`src/rtl/pc_pkg.sv`:
```
// Shared widths, PC type and offset helper for the fetch-stage program counter.
package pc_pkg;

    localparam int unsigned PC_W             = 32;
    localparam int unsigned IMM_W            = 16;
    localparam int unsigned JMP_W            = 26;
    localparam int unsigned INC_STEP_DEFAULT = 4;

    typedef logic [PC_W-1:0] pc_t;

    // Sign-extend a word offset to PC width and convert it to a byte offset.
    function automatic pc_t sext_word_off(input logic [JMP_W-1:0] off);
        return pc_t'({{(PC_W-JMP_W){off[JMP_W-1]}}, off} << 2);
    endfunction

endpackage

```
`src/rtl/pc_next.sv`:
```
// Combinational next-PC selection: register load, sequential step or relative offset.
// Word alignment of the result is applied when PC_ALIGN_EN is defined.
module pc_next
    import pc_pkg::*;
#(
    parameter int unsigned INC_STEP = INC_STEP_DEFAULT
) (
    input  logic             load_new_PC,
    input  logic             sel_inc,
    input  pc_t              pc_val,
    input  pc_t              RS1_val,
    input  logic [IMM_W-1:0] immediate,
    input  logic [JMP_W-1:0] value,
    output pc_t              next_pc_c
);

    pc_t imm_off_c;
    pc_t jmp_off_c;
    pc_t raw_c;

    // Branch field is widened to the jump width first so one helper serves both.
    assign imm_off_c = sext_word_off({{(JMP_W-IMM_W){immediate[IMM_W-1]}}, immediate});
    assign jmp_off_c = sext_word_off(value);

    always_comb begin
        raw_c = pc_val + PC_W'(INC_STEP);
        if (load_new_PC) begin
            raw_c = RS1_val;
        end else if (!sel_inc) begin
            raw_c = pc_val + imm_off_c + jmp_off_c;
        end
    end

`ifdef PC_ALIGN_EN
    assign next_pc_c = {raw_c[PC_W-1:2], 2'b00};
`else
    assign next_pc_c = raw_c;
`endif

endmodule

```
`src/rtl/program_counter.sv`:
```
// Fetch-stage program counter register with async reset and stall (enable).
// Optional build macro PC_ALIGN_EN forces every new PC value to word alignment.
module program_counter
    import pc_pkg::*;
#(
    parameter pc_t         RESET_VECTOR = 32'h0000_0000,
    parameter int unsigned INC_STEP     = INC_STEP_DEFAULT
) (
    input  logic             clk,
    input  logic             reset_n,
    input  logic             enable_PC,
    input  logic             load_new_PC,
    input  logic             sel_inc,
    input  pc_t              RS1_val,
    input  logic [IMM_W-1:0] immediate,
    input  logic [JMP_W-1:0] value,
    output pc_t              pc_val
);

    pc_t next_pc_c;

    pc_next #(
        .INC_STEP (INC_STEP)
    ) u_pc_next (
        .load_new_PC (load_new_PC),
        .sel_inc     (sel_inc),
        .pc_val      (pc_val),
        .RS1_val     (RS1_val),
        .immediate   (immediate),
        .value       (value),
        .next_pc_c   (next_pc_c)
    );

    // PC register; a low enable stalls fetch by holding the current address.
    always_ff @(posedge clk or negedge reset_n) begin
        if (!reset_n) begin
            pc_val <= RESET_VECTOR;
        end else if (enable_PC) begin
            pc_val <= next_pc_c;
        end
    end

endmodule

```
`config.mk`:
```
export PLATFORM = asap7
export DESIGN_NAME = program_counter
export DESIGN_NICKNAME = d
export VERILOG_FILES = /design/src/rtl/pc_pkg.sv /design/src/rtl/pc_next.sv /design/src/rtl/program_counter.sv
export SDC_FILE = /design/constraint.sdc
export NUM_CORES = 1
export LEC_CHECK = 0
export BUFFER_PORTS_ARGS = -buffer_cell BUFx2_ASAP7_75t_R
export CORE_MARGIN = 0.5
export CORE_UTILIZATION = 40
export CORNER = TC
export DETAILED_ROUTE_END_ITERATION = 7
export PLACE_DENSITY = 0.71
export SYNTH_ARGS = -nofsm -noshare
export SYNTH_HDL_FRONTEND = slang
export SYNTH_SLANG_ARGS = --single-unit
```
`constraint.sdc`:
```
# times in ps, capacitances in fF
create_clock -name clk -period 570 [get_ports clk]
set_input_delay 85.5 -clock clk [delete_from_list [all_inputs] [get_ports clk]]
set_output_delay 85.5 -clock clk [all_outputs]
set_load 10 [all_outputs]
```
`asap7_excerpts/config.mk`:
```
# Some lines of asap7/config.mk
# A value set with ?= is a default, which the design's own settings replace.
export DONT_USE_CELLS          = *x1p*_ASAP7* *xp*_ASAP7*
export DONT_USE_CELLS          += SDF* ICG*
export IO_PLACER_H             ?= M4
export IO_PLACER_V             ?= M5
export MIN_ROUTING_LAYER       ?= M2
export MIN_CLK_ROUTING_LAYER   ?= M4
export MAX_ROUTING_LAYER       ?= M7
```
`asap7_excerpts/tech.lef`:
```
# Some lines of asap7/lef/asap7_tech_1x_201209.lef
LAYER M1
  TYPE ROUTING ;
  DIRECTION VERTICAL ;
  PITCH 0.036 ;
  WIDTH 0.018 ;
END M1
LAYER M2
  TYPE ROUTING ;
  DIRECTION HORIZONTAL ;
  WIDTH 0.018 ;
  PITCH 0.045 0.036 ;
END M2
LAYER M3
  TYPE ROUTING ;
  DIRECTION VERTICAL ;
  PITCH 0.036 ;
  WIDTH 0.018 ;
END M3
LAYER M4
  TYPE ROUTING ;
  DIRECTION HORIZONTAL ;
  PITCH 0.048 ;
  WIDTH 0.024 ;
END M4
LAYER M5
  TYPE ROUTING ;
  DIRECTION VERTICAL ;
  PITCH 0.048 ;
  WIDTH 0.024 ;
END M5
LAYER M6
  TYPE ROUTING ;
  DIRECTION HORIZONTAL ;
  PITCH 0.064 ;
  WIDTH 0.032 ;
END M6
LAYER M7
  TYPE ROUTING ;
  DIRECTION VERTICAL ;
  PITCH 0.064 ;
  WIDTH 0.032 ;
  TYPE ROUTING ;
  DIRECTION VERTICAL ;
END M7
# Some lines of asap7/lef/asap7sc7p5t_28_R_1x_220121a.lef
SITE asap7sc7p5t
  CLASS CORE ;
  SIZE 0.054 BY 0.270 ;
END asap7sc7p5t
```
`asap7_excerpts/setRC.tcl`:
```
# Some lines of asap7/setRC.tcl
# Resistance in kohm and capacitance in fF, per um of wire. Final timing uses extracted values instead.
set_layer_rc -layer M2 -resistance 4.62311E-02 -capacitance 1.84542E-01
set_layer_rc -layer M3 -resistance 3.63251E-02 -capacitance 1.53955E-01
set_layer_rc -layer M4 -resistance 2.03083E-02 -capacitance 1.89434E-01
set_layer_rc -layer M5 -resistance 1.93005E-02 -capacitance 1.71593E-01
set_layer_rc -layer M6 -resistance 1.18619E-02 -capacitance 1.76146E-01
set_layer_rc -layer M7 -resistance 1.25311E-02 -capacitance 1.47030E-01
set_wire_rc -signal -resistance 3.23151E-02 -capacitance 1.73323E-01
set_wire_rc -clock -resistance 5.13971E-02 -capacitance 1.44549E-01
```
`asap7_excerpts/cells.lib`:
```
/* Parts of the Liberty data used for synthesis and timing (excerpt, values as in the source).
   Cells: for some kinds of gate, the type with the most total area after synthesis of the first
   run. Some cells of the worst setup path after synthesis of the first run are included. Delay
   tables are given for some arcs of that path, cut to the rows and columns near its slews and
   loads. Of an arc's conditions, only those that set its delay on the path are kept. The other
   tables are samples, cut to their first index points. Units and nominal conditions, the same in
   each file, are given once. Other cells, attributes and tables are omitted. */
/* asap7/lib/NLDM/asap7sc7p5t_AO_RVT_TT_nldm_211120.lib.gz */
library (asap7sc7p5t_AO_RVT_TT_nldm_211120) {
  delay_model : table_lookup;
  capacitive_load_unit (1,ff);
  leakage_power_unit : "1pW";
  time_unit : "1ps";
  voltage_unit : "1V";
  nom_temperature : 25;
  nom_voltage : 0.7;
  operating_conditions (PVT_0P7V_25C) {
    process : 1;
    temperature : 25;
    voltage : 0.7;
  }
  lu_table_template (delay_template_7x7_x1) {
    variable_1 : input_net_transition;
    variable_2 : total_output_net_capacitance;
  }
  cell (AOI211x1_ASAP7_75t_R) {
    area : 0.17496;
    pin (Y) {
      direction : output;
      function : "(!A1 * !B * !C) + (!A2 * !B * !C)";
      max_capacitance : 46.08;
      timing () {
        related_pin : "C";
        timing_sense : negative_unate;
        timing_type : combinational;
        when : "(!A1 * A2 * !B)";
        cell_rise (delay_template_7x7_x1) {
          index_1 ("5, 10, 20");
          index_2 ("0.72, 1.44");
          values ( \
            "12.1539, 16.4397", \
            "13.4373, 17.7843", \
            "16.3941, 20.7176" \
          );
        }
      }
    }
    pin (A1) {
      direction : input;
      capacitance : 0.821352;
    }
    pin (A2) {
      direction : input;
      capacitance : 0.905058;
    }
    pin (B) {
      direction : input;
      capacitance : 0.880672;
    }
    pin (C) {
      direction : input;
      capacitance : 0.96419;
    }
  }
}
/* asap7/lib/NLDM/asap7sc7p5t_INVBUF_RVT_TT_nldm_220122.lib.gz */
library (asap7sc7p5t_INVBUF_RVT_TT_nldm_211120) {
  lu_table_template (delay_template_7x7_x1) {
    variable_1 : input_net_transition;
    variable_2 : total_output_net_capacitance;
  }
  cell (INVx1_ASAP7_75t_R) {
    area : 0.04374;
    pin (Y) {
      direction : output;
      function : "!A";
      max_capacitance : 46.08;
      timing () {
        related_pin : "A";
        timing_sense : negative_unate;
        timing_type : combinational;
        cell_rise (delay_template_7x7_x1) {
          index_1 ("20, 40");
          index_2 ("11.52, 23.04, 46.08");
          values ( \
            "55.0418, 100.506, 191.151", \
            "62.513, 107.798, 198.791" \
          );
        }
      }
    }
    pin (A) {
      direction : input;
      capacitance : 0.619928;
    }
  }
}
/* asap7/lib/NLDM/asap7sc7p5t_OA_RVT_TT_nldm_211120.lib.gz */
library (asap7sc7p5t_OA_RVT_TT_nldm_211120) {
  lu_table_template (delay_template_7x7_x1) {
    variable_1 : input_net_transition;
    variable_2 : total_output_net_capacitance;
  }
  cell (OA211x2_ASAP7_75t_R) {
    area : 0.11664;
    pin (Y) {
      direction : output;
      function : "(A1 * B * C) + (A2 * B * C)";
      max_capacitance : 92.16;
      timing () {
        related_pin : "A2";
        timing_sense : positive_unate;
        timing_type : combinational;
        cell_fall (delay_template_7x7_x1) {
          index_1 ("5, 10");
          index_2 ("1.44, 2.88");
          values ( \
            "31.5578, 35.5282", \
            "32.887, 36.8456" \
          );
        }
      }
    }
    pin (A1) {
      direction : input;
      capacitance : 0.488092;
    }
    pin (A2) {
      direction : input;
      capacitance : 0.516908;
    }
    pin (B) {
      direction : input;
      capacitance : 0.393812;
    }
    pin (C) {
      direction : input;
      capacitance : 0.404454;
    }
  }
  cell (OA21x2_ASAP7_75t_R) {
    area : 0.10206;
    leakage_power () {
      value : 177.822;
    }
    pin (Y) {
      direction : output;
      function : "(A1 * B) + (A2 * B)";
      max_capacitance : 92.16;
    }
    pin (A1) {
      direction : input;
      capacitance : 0.554684;
    }
    pin (A2) {
      direction : input;
      capacitance : 0.584891;
    }
    pin (B) {
      direction : input;
      capacitance : 0.572654;
    }
  }
}
/* asap7/lib/NLDM/asap7sc7p5t_SEQ_RVT_TT_nldm_220123.lib */
library (asap7sc7p5t_SEQ_RVT_TT_nldm_220123) {
  power_lut_template (passive_power_template_7x1) {
    variable_1 : input_transition_time;
  }
  cell (DFFASRHQNx1_ASAP7_75t_R) {
    area : 0.37908;
    leakage_power () {
      value : 288.555;
    }
    pin (QN) {
      direction : output;
      function : "IQN";
      max_capacitance : 46.08;
    }
    pin (CLK) {
      direction : input;
      capacitance : 0.462899;
      internal_power () {
        when : "(!D * !RESETN * !SETN * !QN)";
        rise_power (passive_power_template_7x1) {
          index_1 ("5, 10");
          values ( \
            "0.267014, 0.264108" \
          );
        }
      }
    }
    pin (D) {
      direction : input;
      capacitance : 0.561679;
    }
    pin (RESETN) {
      direction : input;
      capacitance : 0.73979;
    }
    pin (SETN) {
      direction : input;
      capacitance : 1.07945;
    }
    ff (IQN,IQNN) {
      clear : "!SETN";
      clocked_on : "CLK";
      next_state : "!D";
      preset : "!RESETN";
    }
  }
}
/* asap7/lib/NLDM/asap7sc7p5t_SIMPLE_RVT_TT_nldm_211120.lib.gz */
library (asap7sc7p5t_SIMPLE_RVT_TT_nldm_211120) {
  lu_table_template (delay_template_7x7_x1) {
    variable_1 : input_net_transition;
    variable_2 : total_output_net_capacitance;
  }
  power_lut_template (power_template_7x7_x1) {
    variable_1 : input_transition_time;
    variable_2 : total_output_net_capacitance;
  }
  cell (AND4x1_ASAP7_75t_R) {
    area : 0.10206;
    pin (Y) {
      direction : output;
      function : "(A * B * C * D)";
      max_capacitance : 46.08;
      timing () {
        related_pin : "C";
        timing_sense : positive_unate;
        timing_type : combinational;
        cell_rise (delay_template_7x7_x1) {
          index_1 ("20, 40, 80");
          index_2 ("2.88, 5.76, 11.52");
          values ( \
            "43.0939, 55.3747, 78.5189", \
            "46.5106, 58.8373, 81.9957", \
            "51.9098, 64.4859, 87.8195" \
          );
        }
      }
    }
    pin (A) {
      direction : input;
      capacitance : 0.59462;
    }
    pin (B) {
      direction : input;
      capacitance : 0.552521;
    }
    pin (C) {
      direction : input;
      capacitance : 0.549304;
    }
    pin (D) {
      direction : input;
      capacitance : 0.567779;
    }
  }
  cell (FAx1_ASAP7_75t_R) {
    area : 0.20412;
    leakage_power () {
      value : 212.189;
    }
    pin (CON) {
      direction : output;
      function : "(!A * !B) + (!A * !CI) + (!B * !CI)";
      max_capacitance : 46.08;
      internal_power () {
        related_pin : "CI";
        when : "(!A * B)";
        rise_power (power_template_7x7_x1) {
          index_1 ("5, 10, 20");
          index_2 ("0.72, 1.44, 2.88");
          values ( \
            "0.210659, 0.211477, 0.212252", \
            "0.209169, 0.209889, 0.210842", \
            "0.204622, 0.206806, 0.208157" \
          );
        }
      }
    }
    pin (SN) {
      direction : output;
      function : "(A * B * !CI) + (A * !B * CI) + (!A * B * CI) + (!A * !B * !CI)";
      max_capacitance : 46.08;
      timing () {
        related_pin : "CI";
        timing_sense : non_unate;
        timing_type : combinational;
        cell_fall (delay_template_7x7_x1) {
          index_1 ("80, 160, 320");
          index_2 ("2.88, 5.76");
          values ( \
            "101.212, 154.739", \
            "123.225, 181.182", \
            "154.368, 223.209" \
          );
        }
      }
    }
    pin (A) {
      direction : input;
      capacitance : 1.82696;
    }
    pin (B) {
      direction : input;
      capacitance : 1.99671;
    }
    pin (CI) {
      direction : input;
      capacitance : 1.49446;
    }
  }
  cell (XNOR2x2_ASAP7_75t_R) {
    area : 0.16038;
    leakage_power () {
      value : 236.537;
    }
    pin (Y) {
      direction : output;
      function : "(A * B) + (!A * !B)";
      max_capacitance : 92.16;
    }
    pin (A) {
      direction : input;
      capacitance : 0.972655;
    }
    pin (B) {
      direction : input;
      capacitance : 0.940348;
    }
  }
  cell (XOR2x2_ASAP7_75t_R) {
    area : 0.16038;
    pin (Y) {
      direction : output;
      function : "(A * !B) + (!A * B)";
      max_capacitance : 92.16;
      timing () {
        related_pin : "B";
        timing_sense : positive_unate;
        timing_type : combinational;
        when : "!A";
        cell_fall (delay_template_7x7_x1) {
          index_1 ("10, 20, 40");
          index_2 ("1.44, 2.88, 5.76");
          values ( \
            "27.651, 31.2675, 37.1848", \
            "30.3008, 33.9203, 39.8273", \
            "35.2004, 38.8317, 44.7506" \
          );
        }
      }
    }
    pin (A) {
      direction : input;
      capacitance : 0.920837;
    }
    pin (B) {
      direction : input;
      capacitance : 0.972031;
    }
  }
}
```
Word-level counts from Yosys, hierarchy flattened
Index checks and enable logic that the tools add are counted.
Widths: inputs -> output; s select.
{"block": "classes", "addsub": 3, "mux": 2}
{"operator": "$add 32x32->32", "count": 2}
{"operator": "$mux 32", "count": 2}
{"operator": "$add 32x3->32 const B", "count": 1}
{"block": "word_totals", "regBits": 32, "input_bits": 79, "output_inout_bits": 32, "wordCells": 6}

Depth between registers and ports, before layout
Gate-level depths: netlist of the first run.
{"block": "logic_depth", "ltp_word": 4, "ltp_mapped": 13, "depth_no_buf": 13}

Hierarchy
From an unflattened synthesis of the first run, not the netlist that was laid out.
{"block": "hier_totals", "cells_unflattened": 644, "hier_area_um2": 79.826}
{"module": "pc_next", "n_inst": 1, "cells_each": 508, "area_per_inst_um2": 58.932, "seq_area_each_um2": 0.000}
{"module": "program_counter", "n_inst": 1, "cells_each": 136, "area_per_inst_um2": 20.893, "seq_area_each_um2": 12.131}

Worst setup path before layout of the first run
OpenSTA, ideal clock, no wires.
{"block": "synth_path", "path_kind": "flip-flop to flip-flop", "startpoint": "reg pc_val[24]", "endpoint": "reg pc_val[27]", "setup_ps": 28.5, "arrival_time_ps": 531.3, "t_required_ps": 541.5, "path_slack_ps": 10.3, "path_stages_with_launch": 11, "n_path_buf": 0, "synth_period_minus_slack_ps": 559.7, "path_cell_list": "DFFASRHQNx1 > INVx1 > FAx1 > XOR2x2 > AND4x1 > AND3x1 > AND3x1 > AOI211x1 > XOR2x2 > OA211x2 > AOI211x1"}
{"block": "synth_between", "elab_chain_cells": 4, "elab_cells_between_ends": 5, "classes_between": "3 x add/sub; 2 x mux"}
{"element": "from (decl)", "line_no": "program_counter.sv:17", "source": "output pc_t pc_val"}
{"element": "from (signal assigned)", "line_no": "program_counter.sv:39", "source": "pc_val <= next_pc_c;"}
{"element": "$add 32x32->32 (2 in series)", "line_no": "pc_next.sv:30", "source": "raw_c = pc_val + imm_off_c + jmp_off_c;"}
{"element": "$mux 32 *", "line_no": "pc_next.sv:29", "source": "end else if (!sel_inc) begin"}
{"element": "$mux 32 *", "line_no": "pc_next.sv:27", "source": "if (load_new_PC) begin"}
Mark *: on every way between the ends. The rest lies on a longest branch, timed or not.
A chain may end at the register's enable or synchronous reset.

Worst setup path in the final report of the first run
{"block": "layout_path", "startpoint": "reg pc_val[8]", "endpoint": "reg pc_val[26]"}
The elaborated chain is that of the path after synthesis.

The excerpt's cells in the synthesized netlist of the first run
{"lib_cell": "DFFASRHQNx1", "count": 32, "total_area_um2": 12.131}
{"lib_cell": "FAx1", "count": 29, "total_area_um2": 5.919}
{"lib_cell": "XNOR2x2", "count": 36, "total_area_um2": 5.774}
{"lib_cell": "XOR2x2", "count": 27, "total_area_um2": 4.330}
{"lib_cell": "OA21x2", "count": 42, "total_area_um2": 4.287}
{"lib_cell": "INVx1", "count": 58, "total_area_um2": 2.537}
{"lib_cell": "OA211x2", "count": 20, "total_area_um2": 2.333}
{"lib_cell": "AND4x1", "count": 9, "total_area_um2": 0.919}
{"lib_cell": "AOI211x1", "count": 4, "total_area_um2": 0.700}
{"lib_cell": "types not in the excerpt (32)", "count": 360, "total_area_um2": 37.529}
{"lib_cell": "total", "count": 617, "total_area_um2": 76.458}

Worst setup path after synthesis of the first run, arc by arc
OpenSTA, ideal clock, no wires.
{"block": "synth_path_start", "path_kind": "flip-flop to flip-flop", "launch_clk_at_ps": 0.0}
{"lib_cell": "DFFASRHQNx1", "pins": "CLK -> QN", "edges": "rise -> fall", "input_transition_ps": 0.0, "load_cap_fF": 2.23, "cell_delay_ps": 61.4}
{"lib_cell": "INVx1", "pins": "A -> Y", "edges": "fall -> rise", "input_transition_ps": 33.4, "load_cap_fF": 12.93, "cell_delay_ps": 65.6}
{"lib_cell": "FAx1", "pins": "CI -> SN", "edges": "rise -> fall", "input_transition_ps": 115.4, "load_cap_fF": 4.37, "cell_delay_ps": 139.7}
{"lib_cell": "XOR2x2", "pins": "B -> Y", "edges": "fall -> rise", "input_transition_ps": 104.5, "load_cap_fF": 3.68, "cell_delay_ps": 61.3}
{"lib_cell": "AND4x1", "pins": "C -> Y", "edges": "rise -> rise", "input_transition_ps": 24.3, "load_cap_fF": 3.68, "cell_delay_ps": 47.2}
{"lib_cell": "AND3x1", "pins": "C -> Y", "edges": "rise -> rise", "input_transition_ps": 39.7, "load_cap_fF": 2.01, "cell_delay_ps": 35.3}
{"lib_cell": "AND3x1", "pins": "C -> Y", "edges": "rise -> rise", "input_transition_ps": 24.1, "load_cap_fF": 0.89, "cell_delay_ps": 27.5}
{"lib_cell": "AOI211x1", "pins": "A2 -> Y", "edges": "rise -> fall", "input_transition_ps": 14.5, "load_cap_fF": 0.96, "cell_delay_ps": 19.2}
{"lib_cell": "XOR2x2", "pins": "B -> Y", "edges": "fall -> fall", "input_transition_ps": 24.7, "load_cap_fF": 0.52, "cell_delay_ps": 29.1}
{"lib_cell": "OA211x2", "pins": "A2 -> Y", "edges": "fall -> fall", "input_transition_ps": 8.9, "load_cap_fF": 0.96, "cell_delay_ps": 31.3}
{"lib_cell": "AOI211x1", "pins": "C -> Y", "edges": "fall -> rise", "input_transition_ps": 14.0, "load_cap_fF": 0.56, "cell_delay_ps": 13.7}
{"block": "synth_path_end", "arrival_time_ps": 531.3, "t_required_ps": 541.5, "path_slack_ps": 10.3}

==> results of run 1 <==
==> final cells by class <==
cell class	count	share of cell area
Multi-Input combinational cell	504	0.673
Inverter	58	0.0284
Timing Repair Buffer	124	0.104
Clock buffer	7	0.00883
Tie cell	32	0.0157
Sequential cell	32	0.136
Tap cell	102	0.0333
==> metrics by stage <==
stage,util,std cells,setup WS (ps)
2_1_floorplan,-,648,10.3
3_3_place_gp,0.466,852,16.6
3_5_place_dp,0.466,852,9.71
4_1_cts,0.470,859,27.3
5_1_grt,0.470,859,10.1
6_report,0.470,859,26.6
==> worst max-delay path: cells and delay by family, from the launching register on <==
kind / cells / cell delay (ps)
AO/OA/AOI/OAI: 4 / 140
adder cells (fa/ha/maj): 1 / 129
AND/OR/NAND/NOR: 3 / 96
flip-flops: 1 / 68
XOR/XNOR: 1 / 67
buffers and inverters: 1 / 32
==> cells in the mapped netlist, drive strengths merged (2+ instances only) <==
cell	instances
INV	58
OA21	42
AO21	40
NAND2	39
XNOR2	39
AND3	37
OR3	34
DFFASRHQN	32
OR2	31
FA	29
XOR2	27
AND2	23
BUF	22
MAJ	22
OA211	20
OAI21	17
AO221	16
OR4	16
AOI21	10
AND4	9
OA22	8
OR5	8
NOR2	6
AO22	5
AO31	4
AOI211	4
NAND3	4
OA31	4
NOR3	2
OA222	2
OAI22	2
==> routing by layer <==
layer,wire length [um],GRT usage,vias to the layer above
M7,0,0,-
M6,0,0,0
M5,45,0.0200,0
M4,198,0.0212,73
M3,888,0.199,453
M2,739,0.261,3581
M1,-,-,2394
==> path summary, 6_finish.rpt <==
check	endpoint	slack, ps	cells past startpoint
min reg2reg	pc_val[1]	72	2
min	pc_val[28]	48	1
max reg2reg	pc_val[26]	27	10
min in group clk	pc_val[18]	54	3
max	pc_val[26]	27	10
max in group asynchronous	pc_val[1]	484	1
==> power by group <==
part | leakage, nW | internal [W] | switching [W]
logic | 53.9 | 0.000317 | 0.000357
clock network | 0.972 | 0.0000249 | 0.0000225
registers | 5.66 | 0.0000806 | 0.0000215
==> kinds of logic (layout without fill, tap and decap cells) <==
kind of cell | Yosys count | count (layout)
simple gates | 210 | 210
compound gates | 177 | 177
buf+inv | 80 | 189
xor+xnor | 66 | 66
fa+ha+maj | 51 | 51
flops | 32 | 32
other cells | 1 | 32
==> impl_metrics.toml, run 1 <==
[status]
status = "finished, final reports clean"

[floorplanning]
die_w_um = 14.8
die-area_um2 = 220
die_y_um = 14.8
rows = 51
io_pins = 111
initial_core_util = 0.403
core_area_um2 = 190

[run]
max_cap_viol_count = 0

[timing]
max_freq_mhz = 1840
post-route-period-util = 0.953
rsz0062_at_grt = "no"
fin_crit_ps = 543
max_slew_margin = 0.506
hold_violations = 0
tightest_slew_ps = 158
final.setup.tns_ps = 0
fin_skew_ps = 4.09
holdWs_ps = 48.3
final_max_slew_viol_count = 0
setup-violations-final = 0

[worst_setup_path]
slowest_stage = "FAx1"
crit_fanout = 5
crit_chain = "INVx1 > FAx1 > XOR2x2 > NAND2x1 > OR3x1 > OA211x2 > OA211x2 > OA21x2 > OR5x1 > OA211x2"
cp.arrival_ps = 591
crit_top_cell = "OA211x2"
worstSetupPathType = "flip-flop to flip-flop"
critical_path.endpoint_type = "flip-flop"
worstSetupStartpointType = "flip-flop"
crit_required_ps = 618
max_stage_delay_ps = 129
reg2reg_from = "pc_val[8]"
crit_start = "pc_val[8]"

[placement]
place_area_um2 = 88.4
port_buffers = 110
dp_hpwl_um = 1530
gp_congestion = 0.587

[clocking]
clk_latency_ps = 55
cts_buffers = 5
htreeDepth = 2
post_cts.repair.setup_buffers = 0
cts-resized-gates = 0
cts.sinks = 32
clkTransAtPathRegs_ps = 21
cts_hold_buf = 0
clk_path_buf_depth = 2
cts_root_buf = "BUFx4"
cts_tree = "built"

[route]
wire_per_inst_um = 2.18
routed_via_density = 7.57
first_pass_iters = 4
postRouteAntennaNets = 0
vias = 6501
drcViolationCount = 0
drt_wl_total_um = 1870
drt_iter0_markers = 114

[synth]
synthXorXnorAreaFrac = 0.139
ys_seq_area_frac = 0.159
yosys.area.top_type = "DFFASRHQNx1"
ys_warn_count = 1
yosys.area_share.simple = 0.255
yosysUniqueCellTypes = 41
synth_compound_area_frac = 0.277
synth-seq-cells = 32
synthFlopType = "DFFASRHQNx1"
synth.area.top_cells = "DFFASRHQNx1, FAx1, XNOR2x2, XOR2x2, OA21x2"
synth_comb_area_leader = "compound AO/OA/AOI/OAI gates"
syn_inst = 617
ys_async_sr_fraction = 1.00
synth_top_area_frac = 0.159
synth_area_um2 = 76.5
synthAdderAreaFrac = 0.115
synth_area_per_cell_um2 = 0.124

[final_layout]
layout_common_cells = "BUFx2, INVx1, OA21x2, AO21x1, NAND2x1"
fin_nets = 865
multi_input_area_um2 = 60.1
final_common_cell = "BUFx2"
reg_top3 = "pc_val: 32 flops"
drive_gt1_frac = 0.468
largest_reg_flops = 32
regArea_um2 = 12.1
final_cell_area_um2 = 89.2
fillers = 1025
area_growth_pct = 16.7
diodes = 0
regMostFlops = "pc_val"

[power_and_ir_drop]
ir_drop_uv = 1940
leakage_nw = 60.5
p_total_w = 0.000824
p_per_area_nw_per_um2 = 9240

[grt]
first_global_vias = 5985
grtUsageTotal = 0.103
grt_overflow_total = 0
grt_max_degree = 40
grt_pass1_wl_um = 2960

[worst_hold_path]
hp-class = "primary input to asynchronous set/reset pin"
Note: power is estimated with default switching activity, not from simulation.
==> run 2, diff against run 1 <==
Settings changed: REMOVE_ABC_BUFFERS from default to 1.
==> run 2 against run 1 <==
- worst hold slack gained 2.5 ps
- non-clock buffer count grew 3
- via count grew 0.34%
- flip-flop and latch count is the same
- sequential power is essentially flat
- critical endpoint unchanged
==> impl_metrics.toml, run 2 (same netlist as run 1, synthesis figures left out) <==
[clocking]
cts_root_buf = "BUFx4"
htreeDepth = 2
clkTransAtPathRegs_ps = 20
clk_path_buf_depth = 2
clk_latency_ps = 56
cts_buffers = 5
cts_tree = "built"
cts-resized-gates = 0
cts_hold_buf = 0
cts.sinks = 32
post_cts.repair.setup_buffers = 0

[route]
drcViolationCount = 0
m2Wirelength_um = 690
first_pass_iters = 4
postRouteAntennaNets = 0
wire_per_inst_um = 2.17
routed_via_density = 7.56
wl_m4_um = 214
drt_wl_total_um = 1870
drt_iter0_markers = 184
wl_m3_um = 921
vias = 6523

[final_layout]
drive_gt1_frac = 0.470
final_common_cell = "BUFx2"
area_growth_pct = 17.1
reg_top3 = "pc_val: 32 flops"
regMostFlops = "pc_val"
diodes = 0
fin_nets = 868
largest_reg_flops = 32
stdcell_count = 863
layout_common_cells = "BUFx2, INVx1, OA21x2, AO21x1, NAND2x1"

[floorplanning]
die_w_um = 14.8
rows = 51
die-area_um2 = 220
io_pins = 111
core_area_um2 = 190
initial_core_util = 0.403
die_y_um = 14.8

[placement]
gp_congestion = 0.579
port_buffers = 110
dp_hpwl_um = 1510
dp_cells = 855

[timing]
hold_violations = 0
setup-violations-final = 0
fin_crit_ps = 544
final.setup.tns_ps = 0
rsz0062_at_grt = "no"
fin_skew_ps = 2.86
final_max_slew_viol_count = 0
tightest_slew_ps = 173
max_freq_mhz = 1840
post-route-period-util = 0.954
max_slew_margin = 0.458

[worst_setup_path]
crit_fanout = 5
reg2reg_slack_ps = 26
worstSetupStartpointType = "flip-flop"
crit_chain = "INVx1 > FAx1 > XOR2x2 > NAND2x1 > OR3x1 > OA211x2 > OA211x2 > OA21x2 > OR5x1 > OA211x2"
cp.arrival_ps = 594
worstSetupPathType = "flip-flop to flip-flop"
reg2reg_from = "pc_val[8]"
reg2reg_to = "pc_val[26]"
crit_required_ps = 620
critical_path.endpoint_type = "flip-flop"
crit_top_cell = "OA211x2"
reg2regPathDepth = 10
max_stage_delay_ps = 134
slowest_stage = "FAx1"

[status]
status = "finished, final reports clean"

[grt]
grtUsageTotal = 0.102
first_global_vias = 6000
grt_overflow_total = 0
grt_pass1_wl_um = 2940
grt_max_degree = 40

[power_and_ir_drop]
ir_drop_uv = 1790
leakage_nw = 60.8
p_per_area_nw_per_um2 = 9250

[run]
max_cap_viol_count = 0

[worst_hold_path]
hp-class = "primary input to asynchronous set/reset pin"
-- run 2: metrics by stage --
step / hold slack, ps / setup WS, ps / instance area [um^2] / power (W) / util
after floorplan: 64.3 / -2.27 / 76.1 / 0.000675 / -
after global placement: 70.0 / 18.7 / 88.7 / 0.000776 / 0.468
after detailed placement: 71.2 / 13.1 / 88.7 / 0.000778 / 0.468
after CTS: 52.7 / 29.8 / 89.5 / 0.000826 / 0.472
after global routing: 50.4 / 10.7 / 89.5 / 0.000857 / 0.472
final: 50.8 / 26.5 / 89.5 / 0.000828 / 0.472
-- run 2: cell type report --
type                    count  area (um^2)
clock buffers               8        0.831
fillers                  1078          100
inverters                  58         2.54
multi-input cells         504         60.1
flip-flops and latches     32         12.1
well taps                 102         2.97
tie cells                  32         1.40
repair buffers            127         9.56
-- run 2: worst max-delay path by stage --
stage                              from         end
final                         pc_val[8]  pc_val[26]
after global routing         pc_val[11]  pc_val[26]
after CTS                     pc_val[8]  pc_val[26]
after detailed placement  immediate[15]  pc_val[27]
after global placement     immediate[1]  pc_val[29]
after floorplan              pc_val[26]  pc_val[27]
-- run 2: worst max-delay path: cells and delay by family, from the launching register on --
| kind | cells | cell delay [ps] |
|---|---|---|
| fa+ha+maj | 1 | 134 |
| buf+inv | 1 | 32 |
| flops | 1 | 66 |
| simple gates | 3 | 97 |
| xor+xnor | 1 | 68 |
| compound gates | 4 | 140 |
-- run 2: power breakdown --
group / switching (W) / total (W) / internal [W]
Sequential: 0.0000213 / 0.000102 / 0.0000806
Combinational: 0.000358 / 0.000677 / 0.000319
Clock: 0.0000235 / 0.0000486 / 0.0000251
-- run 2: routing by layer --
layer,global-route usage,part of all wire
M7,0,0
M6,0,0
M2,0.252,0.37
M4,0.0164,0.11
M5,0.0207,0.025
M3,0.206,0.49
==> run 3, diff against run 2 <==
Settings changed: SETUP_SLACK_MARGIN from default to 30.0.
==> run 3 against run 2 <==
- non-clock buffer count up 16
- worst hold slack worse by 0.23 ps
- combinational power up 3%
- utilization up 0.74 points
- critical path type unchanged
- fmax up 3.1%
- global-route usage about the same
- final area up 1.6%
==> impl_metrics.toml, run 3 (same netlist as run 1, synthesis figures left out) <==
[power_and_ir_drop]
p_per_area_nw_per_um2 = 9310
ir_drop_uv = 1840
leakage_nw = 62.5
p_sw_frac = 0.482
combPwrFrac = 0.822
p_clk_frac = 0.058
p_sw_w = 0.000408
seq_power_share = 0.121
p_int_w = 0.000439

[route]
vias = 6599
wire_per_inst_um = 2.14
drcViolationCount = 0
routed_via_density = 7.51
drt_wl_total_um = 1880
drt_iter0_markers = 184
postRouteAntennaNets = 0
first_pass_iters = 3

[clocking]
cts_tree = "built"
clkTransAtPathRegs_ps = 20
cts_buffers = 5
clk_path_buf_depth = 2
clk_latency_ps = 55
cts-resized-gates = 0
cts_root_buf = "BUFx4"
cts_hold_buf = 0
htreeDepth = 2
cts.sinks = 32

[worst_setup_path]
crit_fanout = 4
reg2regPathDepth = 10
crit_start = "pc_val[10]"
reg2reg_slack_ps = 43
cp.arrival_ps = 578
worstSetupStartpointType = "flip-flop"
worstSetupPathType = "flip-flop to flip-flop"
reg2reg_from = "pc_val[10]"
critical_path.endpoint_type = "flip-flop"
reg2reg_to = "pc_val[26]"
crit_required_ps = 621
crit_path_end = "pc_val[26]"

[grt]
m4_usage = 0.0164
grt_util_m3 = 0.207
grt_overflow_total = 0
grt_max_degree = 40
m2_usage = 0.253
first_global_vias = 6017
grtUsageTotal = 0.102
grt_busiest_layer = "M2"
grt_pass1_wl_um = 2940

[floorplanning]
core_area_um2 = 190
die_w_um = 14.8
rows = 51
die_y_um = 14.8
io_pins = 111
initial_core_util = 0.403
die-area_um2 = 220

[status]
status = "finished, final reports clean"

[final_layout]
layout_common_cells = "BUFx2, INVx1, OA21x2, AO21x1, NAND2x1"
fin_nets = 884
reg_top3 = "pc_val: 32 flops"
largest_reg_flops = 32
regMostFlops = "pc_val"
diodes = 0
final_common_cell = "BUFx2"
area_growth_pct = 18.9
drive_gt1_frac = 0.481

[run]
max_cap_viol_count = 0

[timing]
max_freq_mhz = 1900
fin_skew_ps = 2.51
rsz0062_at_grt = "yes"
setup_slack_ps = 42.7
post-route-period-util = 0.925
setup-violations-final = 0
fin_crit_ps = 527
final_max_slew_viol_count = 0
hold_violations = 0
tightest_slew_ps = 175
final.setup.tns_ps = 0
max_slew_margin = 0.453

[placement]
pre_cts_ws_ps = 13.1
gp_congestion = 0.579
dp_hpwl_um = 1510
port_buffers = 110

[worst_hold_path]
hp-class = "primary input to asynchronous set/reset pin"
-- run 3: cell count changes in the layout (fill, tap and decap cells not counted) --
cell | before | now
BUFx3 | 16 | 32
-- run 3: how the worst min path moves through the flow --
stage | from | endpoint | slack [ps] | cells past startpoint
finish | reset_n | pc_val[2] | 51 | 1
global route | reset_n | pc_val[2] | 50 | 1
CTS | RS1_val[18] | pc_val[18] | 53 | 3
detailed placement | pc_val[1] | pc_val[1] | 71 | 2
global placement | pc_val[0] | pc_val[0] | 70 | 2
floorplan | reset_n | pc_val[0] | 64 | 0
-- run 3: layout make-up --
type                            count  area, um^2
Fill cell                        1081        98.7
Multi-Input combinational cell    504        60.1
Sequential cell                    32        12.1
Timing Repair Buffer              143        11.0
Tap cell                          102        2.97
Inverter                           58        2.54
Tie cell                           32        1.40
Clock buffer                        8       0.831
-- run 3: per-stage QoR --
step	instances	util	hold slack [ps]	power, W	cell area, um^2
final	879	0.479	50.6	0.000846	90.9
after global routing	879	0.479	50.4	0.000876	90.9
after CTS	865	0.473	52.7	0.000828	89.7
after detailed placement	855	0.468	71.2	0.000778	88.7
after global placement	855	0.468	70.0	0.000776	88.7
after floorplan	626	-	64.3	0.000675	76.1
-- run 3: repair_timing --
action | in CTS | in global routing
pin swaps | 1 | 7
setup buffers | 2 | 14
endpoints found under the setup margin | 1 | 4
-- run 3: power groups by stage --
stage	clock, W	combinational (W)	sequential [W]
floorplan	0	0.000575	0.000100
global placement	0	0.000673	0.000103
detailed placement	0	0.000675	0.000103
CTS	0.0000487	0.000678	0.000101
global route	0.0000510	0.000722	0.000103
finish	0.0000487	0.000696	0.000102
-- run 3: critical path: stages (launching register included) --
cell	delay [ps]
DFFASRHQNx1	74
INVx1	29
FAx1	99
XNOR2x2	55
OR4x1	43
OR3x1	34
OA211x2	38
OA211x2	41
OA21x2	26
OR5x1	47
OA211x2	34
-- run 3: per-layer routing --
metal	vias to the layer above	part of all wire	routed length, um
M1	2437	-	-
M2	3625	0.37	700
M3	452	0.49	927
M4	85	0.11	209
M5	0	0.024	45
M6	0	0	0
M7	-	0	0
